==> config.mk <==
export PLATFORM = ihp-sg13g2
export DESIGN_NAME = mux_scan_sequencer
export DESIGN_NICKNAME = d
export VERILOG_FILES = /design/src/rtl/mux_scan_sequencer.sv
export SDC_FILE = /design/constraint.sdc
export NUM_CORES = 1
export LEC_CHECK = 0
export ABC_CLOCK_PERIOD_IN_PS = 1100
export BUFFER_PORTS_ARGS = -buffer_cell sg13g2_buf_2
export CAP_MARGIN = 20
export CORE_AREA = 20 20 83 86
export CTS_BUF_LIST = sg13g2_buf_16
export CTS_CLUSTER_SIZE = 6
export DETAILED_ROUTE_END_ITERATION = 12
export DIE_AREA = 0 0 103 106
export HOLD_SLACK_MARGIN = 0.05
export PLACE_DENSITY_LB_ADDON = 0.25
export SLEW_MARGIN = 10
export SYNTH_ARGS = -nofsm -noshare
export SYNTH_HDL_FRONTEND = slang
export SYNTH_SLANG_ARGS = --single-unit
==> constraint.sdc <==
create_clock -name Clk -period 1.1 [get_ports Clk]
set_input_delay 0.055 -clock Clk [delete_from_list [all_inputs] [get_ports Clk]]
set_output_delay 0.055 -clock Clk [all_outputs]
set_load 0.02 [all_outputs]
==> src/rtl/mux_scan_sequencer.sv <==
// mux_scan_sequencer
// Upstream control stage for a 4:1 single-bit multiplexer. Steps the S1/S0
// select lines through the enabled channels in ascending order. Each channel
// is held for DWELL cycles, and MuxOut is sampled on the last edge of that
// window. The samples are assembled into a 4-bit frame, which is handed
// downstream over a valid/ready handshake. Single-shot and continuous
// scanning are supported.
//
// Optional build macro MUX_SCAN_PARITY_EN adds the FrameParity output
// (XOR of Frame), which is registered and held together with Frame.

module mux_scan_sequencer #(
   parameter int         DWELL   = 2,
   parameter logic [3:0] CH_MASK = 4'b1111
) (
   input  logic       Clk,
   input  logic       Rst_n,
   input  logic       Start,
   input  logic       Stop,
   input  logic       Cont,
   input  logic       MuxOut,
   output logic       S1,
   output logic       S0,
   output logic [3:0] Frame,
   output logic       FrameValid,
   input  logic       FrameReady,
`ifdef MUX_SCAN_PARITY_EN
   output logic       FrameParity,
`endif
   output logic       Busy
);

   typedef enum logic [1:0] {
      ST_IDLE   = 2'd0,
      ST_SETTLE = 2'd1,
      ST_VALID  = 2'd2
   } state_t;

   // Lowest enabled channel of a mask (0 when the mask is empty).
   function automatic logic [1:0] first_channel(input logic [3:0] mask);
      logic [1:0] ch;
      ch = 2'd0;
      for (int i = 3; i >= 0; i--) begin
         if (mask[i]) begin
            ch = 2'(i);
         end else begin
            ch = ch;
         end
      end
      return ch;
   endfunction

   // Next enabled channel strictly above cur (returns cur if there is none).
   function automatic logic [1:0] next_channel(input logic [3:0] mask, input logic [1:0] cur);
      logic [1:0] ch;
      ch = cur;
      for (int i = 3; i >= 0; i--) begin
         if (mask[i] && (i > int'(cur))) begin
            ch = 2'(i);
         end else begin
            ch = ch;
         end
      end
      return ch;
   endfunction

   // True when some enabled channel lies above cur.
   function automatic logic has_next_channel(input logic [3:0] mask, input logic [1:0] cur);
      logic found;
      found = 1'b0;
      for (int i = 0; i < 4; i++) begin
         if (mask[i] && (i > int'(cur))) begin
            found = 1'b1;
         end else begin
            found = found;
         end
      end
      return found;
   endfunction

   // Even parity helper: XOR of the four frame bits.
   function automatic logic parity4(input logic [3:0] d);
      return ^d;
   endfunction

   localparam logic [7:0] DWELL_RELOAD = 8'(DWELL - 1);
   localparam logic [1:0] FIRST_CH     = first_channel(CH_MASK);
   localparam logic       MASK_EMPTY   = (CH_MASK == 4'b0000);

   state_t     state_r, state_s;
   logic [1:0] sel_r, sel_s;
   logic [7:0] cnt_r, cnt_s;
   logic [3:0] shadow_r, shadow_s;
   logic [3:0] frame_r, frame_s;
   logic       valid_r, valid_s;
   logic       busy_r, busy_s;
   logic       parity_r;
   logic [3:0] sample_s;

   // Shadow register with the current channel's bit replaced by the live MuxOut.
   always_comb begin
      sample_s         = shadow_r;
      sample_s[sel_r]  = MuxOut;
   end

   // Next-state and next-output logic of the scan FSM.
   always_comb begin
      state_s  = state_r;
      sel_s    = sel_r;
      cnt_s    = cnt_r;
      shadow_s = shadow_r;
      frame_s  = frame_r;
      valid_s  = valid_r;
      case (state_r)
         ST_IDLE: begin
            sel_s   = 2'b00;
            valid_s = 1'b0;
            if (Start && !Stop) begin
               if (MASK_EMPTY) begin
                  state_s = ST_VALID;
                  frame_s = 4'b0000;
                  valid_s = 1'b1;
               end else begin
                  state_s  = ST_SETTLE;
                  sel_s    = FIRST_CH;
                  cnt_s    = DWELL_RELOAD;
                  shadow_s = 4'b0000;
               end
            end else begin
               state_s = ST_IDLE;
            end
         end
         ST_SETTLE: begin
            if (Stop) begin
               state_s = ST_IDLE;
               sel_s   = 2'b00;
               cnt_s   = 8'd0;
               valid_s = 1'b0;
            end else if (cnt_r != 8'd0) begin
               cnt_s = cnt_r - 8'd1;
            end else begin
               shadow_s = sample_s;
               if (has_next_channel(CH_MASK, sel_r)) begin
                  sel_s = next_channel(CH_MASK, sel_r);
                  cnt_s = DWELL_RELOAD;
               end else begin
                  frame_s = sample_s;
                  valid_s = 1'b1;
                  state_s = ST_VALID;
               end
            end
         end
         ST_VALID: begin
            if (Stop) begin
               state_s = ST_IDLE;
               sel_s   = 2'b00;
               cnt_s   = 8'd0;
               valid_s = 1'b0;
            end else if (FrameReady) begin
               valid_s = 1'b0;
               if (Cont) begin
                  if (MASK_EMPTY) begin
                     // An empty mask completes a new (all-zero) frame immediately.
                     frame_s = 4'b0000;
                     valid_s = 1'b1;
                  end else begin
                     state_s  = ST_SETTLE;
                     sel_s    = FIRST_CH;
                     cnt_s    = DWELL_RELOAD;
                     shadow_s = 4'b0000;
                  end
               end else begin
                  state_s = ST_IDLE;
                  sel_s   = 2'b00;
               end
            end else begin
               valid_s = 1'b1;
            end
         end
         default: begin
            state_s  = ST_IDLE;
            sel_s    = 2'b00;
            cnt_s    = 8'd0;
            shadow_s = 4'b0000;
            valid_s  = 1'b0;
         end
      endcase
      busy_s = (state_s != ST_IDLE);
   end

   // State and output registers; reset discards any scan or pending frame.
   always_ff @(posedge Clk or negedge Rst_n) begin
      if (!Rst_n) begin
         state_r  <= ST_IDLE;
         sel_r    <= 2'b00;
         cnt_r    <= 8'd0;
         shadow_r <= 4'b0000;
         frame_r  <= 4'b0000;
         valid_r  <= 1'b0;
         busy_r   <= 1'b0;
         parity_r <= 1'b0;
      end else begin
         state_r  <= state_s;
         sel_r    <= sel_s;
         cnt_r    <= cnt_s;
         shadow_r <= shadow_s;
         frame_r  <= frame_s;
         valid_r  <= valid_s;
         busy_r   <= busy_s;
         parity_r <= parity4(frame_s);
      end
   end

   assign S1         = sel_r[1];
   assign S0         = sel_r[0];
   assign Frame      = frame_r;
   assign FrameValid = valid_r;
   assign Busy       = busy_r;

`ifdef MUX_SCAN_PARITY_EN
   assign FrameParity = parity_r;
`else
   // Parity register has no consumer in this build; it is optimised away.
   logic unused_parity_s;
   assign unused_parity_s = parity_r;
`endif

endmodule

## Yosys cells after proc, flatten, opt, wreduce, memory -nomap -nowiden

Index checks and enable logic that the tools add are counted.
Widths: inputs -> output; s select.

- Equal/unequal tests: 15
- Multiplexer cells: 47
- Bitwise operators: 3
- Add/subtract/negate cells: 1
- Reduce and logical (&&, ||, !) cells: 11
- $lt $le $gt $ge: 5

Operators with widths:

| cell | number |
|---|---|
| $mux 8 | 7 |
| $mux 2 | 13 |
| $mux 4 | 6 |
| $pmux 8 s3 | 1 |
| $ne 3x3->1 const B | 5 |
| $mux 1 | 14 |
| $ne 2x2->1 const B | 6 |
| $pmux 4 s3 | 1 |
| $reduce_and 4->1 | 3 |
| $reduce_bool 8->1 | 1 |
| $sub 8x1->8 const B | 1 |
| $pmux 2 s3 | 1 |
| $reduce_and 6->1 | 1 |
| $ne 5x5->1 const B | 1 |
| $bwmux 4 | 1 |
| $gt 2x2->1 const A | 2 |
| $ne 4x4->1 const B | 1 |
| $pmux 2 s2 | 1 |
| $lt 2x3->1 const B | 1 |
| $not 1->1 | 3 |
| $demux 1 s2 | 1 |
| $eq 2x1->1 const B | 1 |
| $eq 2x2->1 const B | 1 |
| $ge 2x1->1 const B | 1 |
| 7 further kinds | 8 |

- Logic and storage cells: 89
- Bits in registers: 22
- Input port bits: 7

## Logic depth before layout (Yosys ltp)

Gate-level depths: netlist (run 1).

- Depth after elaboration: 12
- Gate-level depth with buffers: 6

## Least setup slack after synthesis (run 1)

OpenSTA, ideal clock, no wires.

- Path kind: register to register
- Start: register cnt_r[0]
- End: register cnt_r[1]
- Clock period less this slack: 0.990 ns
- Arrival: 0.873 ns
- Setup slack: 0.110 ns
- Stages on the path, launching flop included: 6
- Library setup time: 0.117 ns
- Required time: 0.983 ns
- Cell sequence: dfrbpq_1 or4_1 nor2b_2 and3_1 or2_2 a21o_1

- Longest elaborated chain between the ends: 4

Ends and longest elaborated chain:

| item | RTL line | text |
|---|---|---|
| from (decl) | 92 | `logic [7:0] cnt_r, cnt_s;` |
| from (signal assigned) | 205 | `cnt_r <= cnt_s;` |
| $sub 8x1->8 / $reduce_bool 8->1 (equally long branches) | 140, 139 |  |
| $mux 8 | 139 | `end else if (cnt_r != 8'd0) begin` |
| $mux 8 | 134 | `if (Stop) begin` |
| $pmux 8 s3 | 114 | `case (state_r)` |

Parallel ways exist; a longest one is shown, timed or not.
A chain may end at the register's enable or synchronous reset.

## Worst setup path after layout (run 1)

- Start: register cnt_r[3]
- End: register sel_r[1]

- Longest elaborated chain between the ends: 3

Ends and longest elaborated chain:

| item | RTL line | text |
|---|---|---|
| $reduce_bool 8->1 | 139 |  |
| $ne 3x3->1 (no line) | n/a |  |
| $reduce_and 4->1 (no line) | n/a |  |
| to (signal assigned) | 204 | `sel_r <= sel_s;` |
| to (decl) | 91 | `logic [1:0] sel_r, sel_s;` |

Every way passes these cells.

==> flow_summary.toml, run 1 <==
[cells_and_area]
drive_gt1_share_pct = 21.8
nets = 162
fillCellCount = 202
layoutNonFillerInstCount = 156
diodes = 0
area_growth_pct = 24.1

[timing]
hold_violations = 0
slew_headroom_pct = 90.6
drv_slew = 0
min_period_ns = 1.06
fin_worst_skew_ns = 0.00163
grt_setup_unrepaired = "true"
clock.fmax_ghz = 0.945
final.period_utilization_pct = 96.2
finalSetupViolCount = 0
tightest_slew_ns = 0.236
drv_fanout = 0

[synthesis]
syn_inst = 122
syn_area_per_cell_um2 = 16.3
yosysWarnings = 1
syn-cell-area_mm2 = 0.00198
synth_nets = 129
synth_seq_cells = 21
synthDistinctLibCells = 28
synth_top_area_share_pct = 51.9
ys_seq_area_share_pct = 51.9
synth_top_cell_by_area = "dfrbpq_1"
synthTopCellsByArea = "dfrbpq_1 52%, o21ai_1 5.9%, a21oi_1 4.6%"

[clock_tree]
htree_levels = 2
cts_buffers = 5
cts_tree = "done"
clk_pin_slew_ns = 0.02
clock_path_buffers = 2
clock-sinks = 21
ctsHoldBuffers = 0
clock_latency_ns = 0.13
cts_root_buffer = "buf_16"

[worst_hold_path]
min-delay-start = "Stop"
hold_end = "Busy"
holdPathStages = 2
holdCritPathClass = "in2reg"

[pwr]
p_leak_nw = 96.8
intPower_mw = 1.91
pwr_density_cell_mw_per_mm2 = 944
power_switching_share_pct = 17.6
power_mw = 2.32
vdd_drop_max_uv = 4520
p_sw_mw = 0.409
p_clk_share_pct = 39.1
combPwrFrac_pct = 10.6
power_frac_seq_pct = 50.3

[die]
dieArea_mm2 = 0.0109
n_tap_cell = 0
core_area_mm2 = 0.00377
row_count = 16
initial_core_util_pct = 52.5
io_pins = 15
die_h_um = 106
die_w_um = 103

[worst_setup_path]
regToRegEndpoint = "sel_r[1]"
rr_startpoint = "cnt_r[3]"
rrSetupSlack_ns = 0.04
cp_slowest_cell = "or4_1"
ff2ff_path_depth = 5
required_ns = 1.09
worstPathMaxFanout = 6
cp-start-kind = "register"
worstSetupPathType = "reg2reg"
max_stage_delay_ns = 0.26
path_cells = "or4_1 > nor2b_2 > nand2b_2 > nand2_2 > a221oi_1"
end_kind = "register"
worstPathArrival_ns = 1.05

[global_route]
grtUsageTotal_pct = 4.62
grt_pass1_wl_um = 5430
overflow = 0
antenna_found_initial = 0
grt_pass1_vias = 916
grt_max_degree = 9

[placement]
dp_hpwl_um = 2580
place.gp.congestion = 0.505
dp_cells = 143
port-buffer-count = 14

[detailed_routing]
routed_wl_um = 3400
wl_per_cell_um = 21.8
vias = 920
drc_errors = 0
dr.pass1.iters = 4
ant_nets = 0
drtIter0Drc = 44
vias_per_cell = 5.90

[outcome]
status = "finished, final reports clean"

[flow_run]
drv_cap = 0
[cell families after synthesis]
group | synth area share, %
and+or+nand+nor | 24.4
buffers and inverters | 4.03
DFF | 51.9
AOI/OAI and AO/OA | 17.8
muxes | 1.83
[synthesized netlist by cell type, drive strengths merged]
cell type / number
a21o: 6
a21oi: 10
a221oi: 1
a22oi: 5
and2: 1
and3: 2
buf: 3
dfrbpq: 21
inv: 9
mux2: 2
nand2: 13
nand2b: 6
nand3: 4
nand3b: 2
nor2: 12
nor2b: 3
nor3: 2
nor4: 2
o21ai: 13
or2: 3
or4: 2
[flip-flops by register name, indices dropped and copies added, names as in the netlist]
register	cells
sel_r	2
cnt_r	8
Frame	4
shadow_r	3
state_r	2
FrameValid	1
Busy	1
[repair_timing]
item / CTS / global route
gates resized for setup: 0 / 6
setup buffers: 0 / 5
endpoints found under the setup margin: 0 / 13
[how the worst max path moves through the flow]
stage,from,to,slack (ns)
CTS,cnt_r[1],sel_r[1],0.006
finish,cnt_r[3],sel_r[1],0.04
detailed placement,cnt_r[1],sel_r[1],0.02
floorplan,cnt_r[0],cnt_r[1],0.11
global route,cnt_r[3],sel_r[1],-0.01
global placement,cnt_r[4],cnt_r[2],0.04
[layer usage]
metal   routed length, µm  vias up  track usage, %
Metal2               1840      394            12.2
Metal1                  -      508               -
Metal5                  0        -               0
Metal4                 75        0               0
Metal3               1490       18            7.04
[worst max-delay path, delay by kind of cell, from the launching register on]
| family | cells | cell delay, ns |
|---|---|---|
| AO/OA/AOI/OAI | 1 | 0.15 |
| flip-flops | 1 | 0.18 |
| AND/OR/NAND/NOR | 4 | 0.57 |
[metrics by stage]
step	TNS [ns]	instance area (µm²)	util (%)	worst slack (ns)	hold WS [ns]
after floorplan	0	1980	-	0.110	0.108
after global placement	0	2150	57.1	0.0429	0.227
after detailed placement	0	2150	57.1	0.0199	0.225
after CTS	0	2400	63.5	0.00626	0.0830
after global routing	-0.0430	2460	65.2	-0.0139	0.0943
final	0	2460	65.2	0.0416	0.0888
[power by group through the flow]
stage / registers (mW) / clock network, mW / logic, mW
final: 1.17 / 0.908 / 0.247
after global routing: 1.17 / 0.943 / 0.273
after CTS: 1.17 / 0.915 / 0.230
after detailed placement: 1.17 / 0 / 0.227
after global placement: 1.17 / 0 / 0.219
after floorplan: 1.17 / 0 / 0.154
[cells in the final DEF (no fill, tap or decap), types with 4 or more instances in the layout]
| cell type | Yosys | routed |
|---|---|---|
| dfrbpq_1 | 21 | 19 |
| nand2_1 | 12 | 11 |
| a22oi_1 | 5 | 5 |
| nor2_1 | 10 | 10 |
| buf_2 | 1 | 16 |
| a21oi_1 | 10 | 10 |
| nand2b_1 | 4 | 4 |
| a21o_1 | 6 | 6 |
| buf_1 | 1 | 12 |
| nand3_1 | 4 | 4 |
| inv_1 | 9 | 12 |
| buf_16 | 0 | 5 |
| o21ai_1 | 13 | 13 |
[layout make-up]
type / instances / area (µm²) / share of cell area, %
sequential: 21 / 1030 / 42.0
clock inverter: 3 / 16.3 / 0.664
multi-input combinational: 89 / 889 / 36.1
clock buffer: 5 / 227 / 9.22
inverter: 9 / 49.0 / 1.99
timing repair buffer: 29 / 247 / 10.0
Note: power is estimated with default switching activity, not from simulation.
==> run 2, diff against run 1 <==
Settings changed: CELL_PAD_IN_SITES_DETAIL_PLACEMENT from default to 0, CELL_PAD_IN_SITES_GLOBAL_PLACEMENT from default to 1, CORE_AREA 20 20 83 86 to default, CORE_MARGIN from default to 20, CORE_UTILIZATION from default to 45, DIE_AREA 0 0 103 106 to default.
==> run 2 against run 1 <==
Wire length increased by 2.1%. Critical path type unchanged. Via count increased by 4.8%. Total power increased by 0.79%. Sequential power about the same. Clock power increased by 1%. Sequential share of layout area decreased by 0.29 points. Worst setup slack improved by 0.0064 ns. Highest routed layer unchanged. Count of clock-buffer cells in the layout unchanged.
==> flow_summary.toml, run 2 (synthesized netlist as in run 1, its figures left out) <==
[outcome]
status = "finished, final reports clean"

[cells_and_area]
final_cell_area_mm2 = 0.00247
most-common-layout-cells = "20 x dfrbpq_1, 18 x buf_2, 13 x o21ai_1"
drive_gt1_share_pct = 23.1
largest_reg_flops = 8
largest_register = "cnt_r"
nets = 162
area_growth_pct = 24.7
final_common_cell = "dfrbpq_1"
diodes = 0

[die]
core_area_mm2 = 0.00398
die_h_um = 106
dieArea_mm2 = 0.0113
n_tap_cell = 0
io_pins = 15
initial_core_util_pct = 49.9
die_w_um = 106
row_count = 16

[timing]
hold_violations = 0
min_period_ns = 1.05
clock.fmax_ghz = 0.951
drv_fanout = 0
fin_worst_skew_ns = 0.000965
grt_setup_unrepaired = "false"
finalSetupViolCount = 0
tightest_slew_ns = 0.234
hold_ws_ns = 0.0923
slew_headroom_pct = 90.7
final.period_utilization_pct = 95.6
drv_slew = 0

[clock_tree]
clock-sinks = 21
clock_latency_ns = 0.13
clock_path_buffers = 2
cts_root_buffer = "buf_16"
htree_levels = 2
ctsHoldBuffers = 0
cts_buffers = 5
clk_pin_slew_ns = 0.02
cts_tree = "done"

[worst_setup_path]
cp-start-kind = "register"
required_ns = 1.12
worstPathMaxFanout = 4
worstSetupPathType = "reg2reg"
end_kind = "register"
worstPathArrival_ns = 1.07

[global_route]
grt_pass1_wl_um = 5800
overflow = 0
grt_pass1_vias = 930
grt_max_degree = 9
grtUsageTotal_pct = 4.83
antenna_found_initial = 0

[detailed_routing]
drc_errors = 0
ant_nets = 0
wl_metal2_um = 1890
dr_wl_metal3_um = 1490
drtIter0Drc = 66
routed_wl_um = 3470
dr.pass1.iters = 4
vias_per_cell = 6.18
wl_per_cell_um = 22.2
route.metal4.wl_um = 82
vias = 964

[pwr]
p_sw_mw = 0.420
p_leak_nw = 110
p_clk_share_pct = 39.2
combPwrFrac_pct = 11.0
power_frac_seq_pct = 49.8
intPower_mw = 1.92
vdd_drop_max_uv = 3890
power_switching_share_pct = 17.9
pwr_density_cell_mw_per_mm2 = 946

[placement]
port-buffer-count = 14
dp_hpwl_um = 2640
place.gp.congestion = 0.512
place_area_mm2 = 0.00216

[flow_run]
drv_cap = 0

[worst_hold_path]
holdCritPathClass = "in2reg"
-- run 2: per-layer routing --
layer	global-route usage, %	part of all wire [%]
Metal3	7.21	43
Metal5	0	0
Metal4	0	2.4
Metal2	12.8	55
-- run 2: path summary, 6_finish.rpt --
check,startpoint,to,slack [ns],depth (start not counted)
setup / recovery,cnt_r[1],cnt_r[6],0.05,6
hold / removal,Stop,Busy,0.09,2
setup reg to reg,cnt_r[1],cnt_r[6],0.05,6
hold reg to reg,Frame[1],Frame[1],0.28,2
max in group asynchronous,Rst_n,cnt_r[1],0.62,2
min in group asynchronous,Rst_n,state_r[1],0.17,1
-- run 2: cell type report --
| type | instances | area [µm²] |
|---|---|---|
| multi-input combinational | 89 | 900 |
| inverter | 9 | 49.0 |
| sequential | 21 | 1030 |
| clock buffer | 5 | 227 |
| timing repair buffer | 29 | 250 |
| fill | 210 | 1500 |
| clock inverter | 3 | 16.3 |
-- run 2: what timing repair did --
item | 4_1_cts | 5_1_grt
setup buffers | 1 | 4
setup endpoints to repair | 2 | 11
gates resized for setup | 1 | 5
pin swaps | 0 | 6
-- run 2: through the flow --
stage,instances,setup TNS [ns],utilization (%),setup WS (ns),power [mW]
4_1_cts,152,0,60.8,0.0303,2.34
2_1_floorplan,122,0,-,0.110,1.33
6_report,156,0,62.2,0.0480,2.34
3_3_place_gp,143,0,54.2,0.0119,1.40
5_1_grt,156,0,62.2,0.000634,2.42
3_5_place_dp,143,-0.00797,54.2,-0.00797,1.41
-- run 2: power groups by stage --
stage | logic (mW) | clock network, mW | registers, mW
detailed placement | 0.233 | 0 | 1.17
finish | 0.257 | 0.917 | 1.17
CTS | 0.239 | 0.934 | 1.17
global route | 0.286 | 0.961 | 1.17
global placement | 0.227 | 0 | 1.17
floorplan | 0.154 | 0 | 1.17
-- run 2: worst max-delay path, cell delays in order (launching register included) --
cell      delay (ns)
dfrbpq_2        0.19
or4_1           0.25
buf_2           0.10
nor2_2          0.08
nand2b_2        0.08
a21o_1          0.12
a21o_1          0.11
==> run 3, diff against run 2 <==
Settings changed: CTS_BUF_LIST sg13g2_buf_16 to default.
==> run 3 against run 2 <==
Non-clock buffer count increased by 2. Final cell count grew 1.3%. Critical endpoint is now cnt_r[5]. Maximum frequency fell by 2.7%. Highest routed layer unchanged.
==> flow_summary.toml, run 3 (synthesized netlist as in run 1, its figures left out) <==
[worst_setup_path]
ff2ff_path_depth = 7
path_cells = "or4_1 > buf_2 > nor2_2 > buf_1 > nor2_1 > o21ai_1 > nand2b_1"
worstPathArrival_ns = 1.15
end_kind = "register"
path_depth = 7
regToRegEndpoint = "cnt_r[5]"
worstSetupPathType = "reg2reg"
rr_startpoint = "cnt_r[1]"
critPathTopFamily = "simple AND/OR/NAND/NOR gates"
crit_start = "cnt_r[1]"
cp-start-kind = "register"
cp_num_buf_inv = 2
rrSetupSlack_ns = 0.02
worstPathMaxFanout = 3
required_ns = 1.17
cp_slowest_cell = "or4_1"
crit_end = "cnt_r[5]"
max_stage_delay_ns = 0.24

[pwr]
power_frac_seq_pct = 68.4
p_sw_mw = 0.345
p_leak_nw = 113
pwr_density_cell_mw_per_mm2 = 727
intPower_mw = 1.34
vdd_drop_max_uv = 3260
p_clk_share_pct = 15.8
combPwrFrac_pct = 15.8
power_switching_share_pct = 20.5

[outcome]
status = "finished, final reports clean"

[timing]
clock.fmax_ghz = 0.925
finalSetupViolCount = 0
tightest_slew_ns = 0.238
slew_headroom_pct = 90.5
fin_setup_tns_ns = 0
hold_violations = 0
drv_slew = 0
fin_worst_skew_ns = 0.00784
final.period_utilization_pct = 98.3
fin_ws_ns = 0.0188
drv_fanout = 0
min_period_ns = 1.08

[global_route]
antenna_found_initial = 0
overflow = 0
grt_max_degree = 9
grt_pass1_vias = 942
grt_pass1_wl_um = 5790
grtUsageTotal_pct = 4.71

[die]
die_w_um = 106
initial_core_util_pct = 49.9
row_count = 16
core_area_mm2 = 0.00398
die_h_um = 106
io_pins = 15
dieArea_mm2 = 0.0113
n_tap_cell = 0

[detailed_routing]
vias_per_cell = 6.27
wl_per_cell_um = 22.8
dr.pass1.iters = 4
vias = 990
drc_errors = 0
ant_nets = 0
drtIter0Drc = 64
routed_wl_um = 3600

[placement]
place.gp.congestion = 0.512
pre_cts_ws_ns = -0.00797
dp_hpwl_um = 2640
port-buffer-count = 14

[cells_and_area]
final_common_cell = "buf_2"
fillCellCount = 230
area_growth_pct = 17.0
multi_input_area_um2 = 900
drive_gt1_share_pct = 24.7
largest_register = "cnt_r"
seqCellArea_mm2 = 0.00104
diodes = 0
nets = 164
most-common-layout-cells = "23 x buf_2, 17 x dfrbpq_1, 13 x o21ai_1"
postLayoutCoreUtil_pct = 58.3
largest_reg_flops = 8

[flow_run]
drv_cap = 0

[clock_tree]
clock_latency_ns = 0.20
htree_levels = 2
clk_pin_slew_ns = 0.06
cts_tree = "done"
clock-sinks = 21
cts_root_buffer = "buf_2"
clock_path_buffers = 2
cts_buffers = 5

[worst_hold_path]
holdCritPathClass = "in2reg"
## run 3: changes by cell type in the layout (fill, tap and decap cells not counted)
cell,before,now
dlygate4sd3_1,0,1
buf_2,18,23
dfrbpq_1,20,17
buf_16,5,0
dfrbpq_2,1,4
buf_1,10,11
## run 3: worst min-delay path by stage
stage                     cells after the start    from        to
final                                         2  MuxOut  Frame[3]
after global routing                          2  MuxOut  Frame[3]
after CTS                                     2  MuxOut  Frame[3]
after detailed placement                      2    Stop      Busy
after global placement                        2    Stop      Busy
after floorplan                               1    Stop      Busy
## run 3: power by group through the flow
stage	clock, mW	sequential [mW]	combinational, mW
floorplan	0	1.17	0.154
global placement	0	1.17	0.227
detailed placement	0	1.17	0.233
CTS	0.282	1.15	0.241
global route	0.310	1.16	0.296
finish	0.267	1.15	0.267
## run 3: area by class of cell
class | count | share of cell area (%)
sequential | 21 | 44.6
clock buffer | 5 | 1.95
inverter | 9 | 2.11
timing repair buffer | 31 | 11.8
multi-input combinational | 89 | 38.8
clock inverter | 3 | 0.704
## run 3: stage by stage
stage | hold WS [ns] | instances | total power, mW | instance area [µm²]
global placement | 0.228 | 143 | 1.40 | 2160
CTS | 0.0584 | 153 | 1.67 | 2250
detailed placement | 0.230 | 143 | 1.41 | 2160
finish | 0.0680 | 158 | 1.69 | 2320
global route | 0.0556 | 158 | 1.76 | 2320
floorplan | 0.108 | 122 | 1.33 | 1980
## run 3: worst reg2reg max path, delay by kind of cell (launching register included)
| kind | cells | stage delay [ns] |
|---|---|---|
| simple gates | 4 | 0.45 |
| flops | 1 | 0.20 |
| compound gates | 1 | 0.11 |
| buf+inv | 2 | 0.20 |
## run 3: per-layer routing
metal	GRT usage [%]	routed length (µm)	share of wire, %
Metal5	0	0	0
Metal4	0	46	1.3
Metal2	11.9	2030	56
Metal3	7.54	1530	42
## run 3: repair_timing
action	4_1_cts	5_1_grt
hold buffers	1	0
resized for setup	1	8
endpoints found under the hold margin	2	0
setup endpoints to repair	6	13
cloned	0	0
pin swaps	0	6
setup buffers	1	5
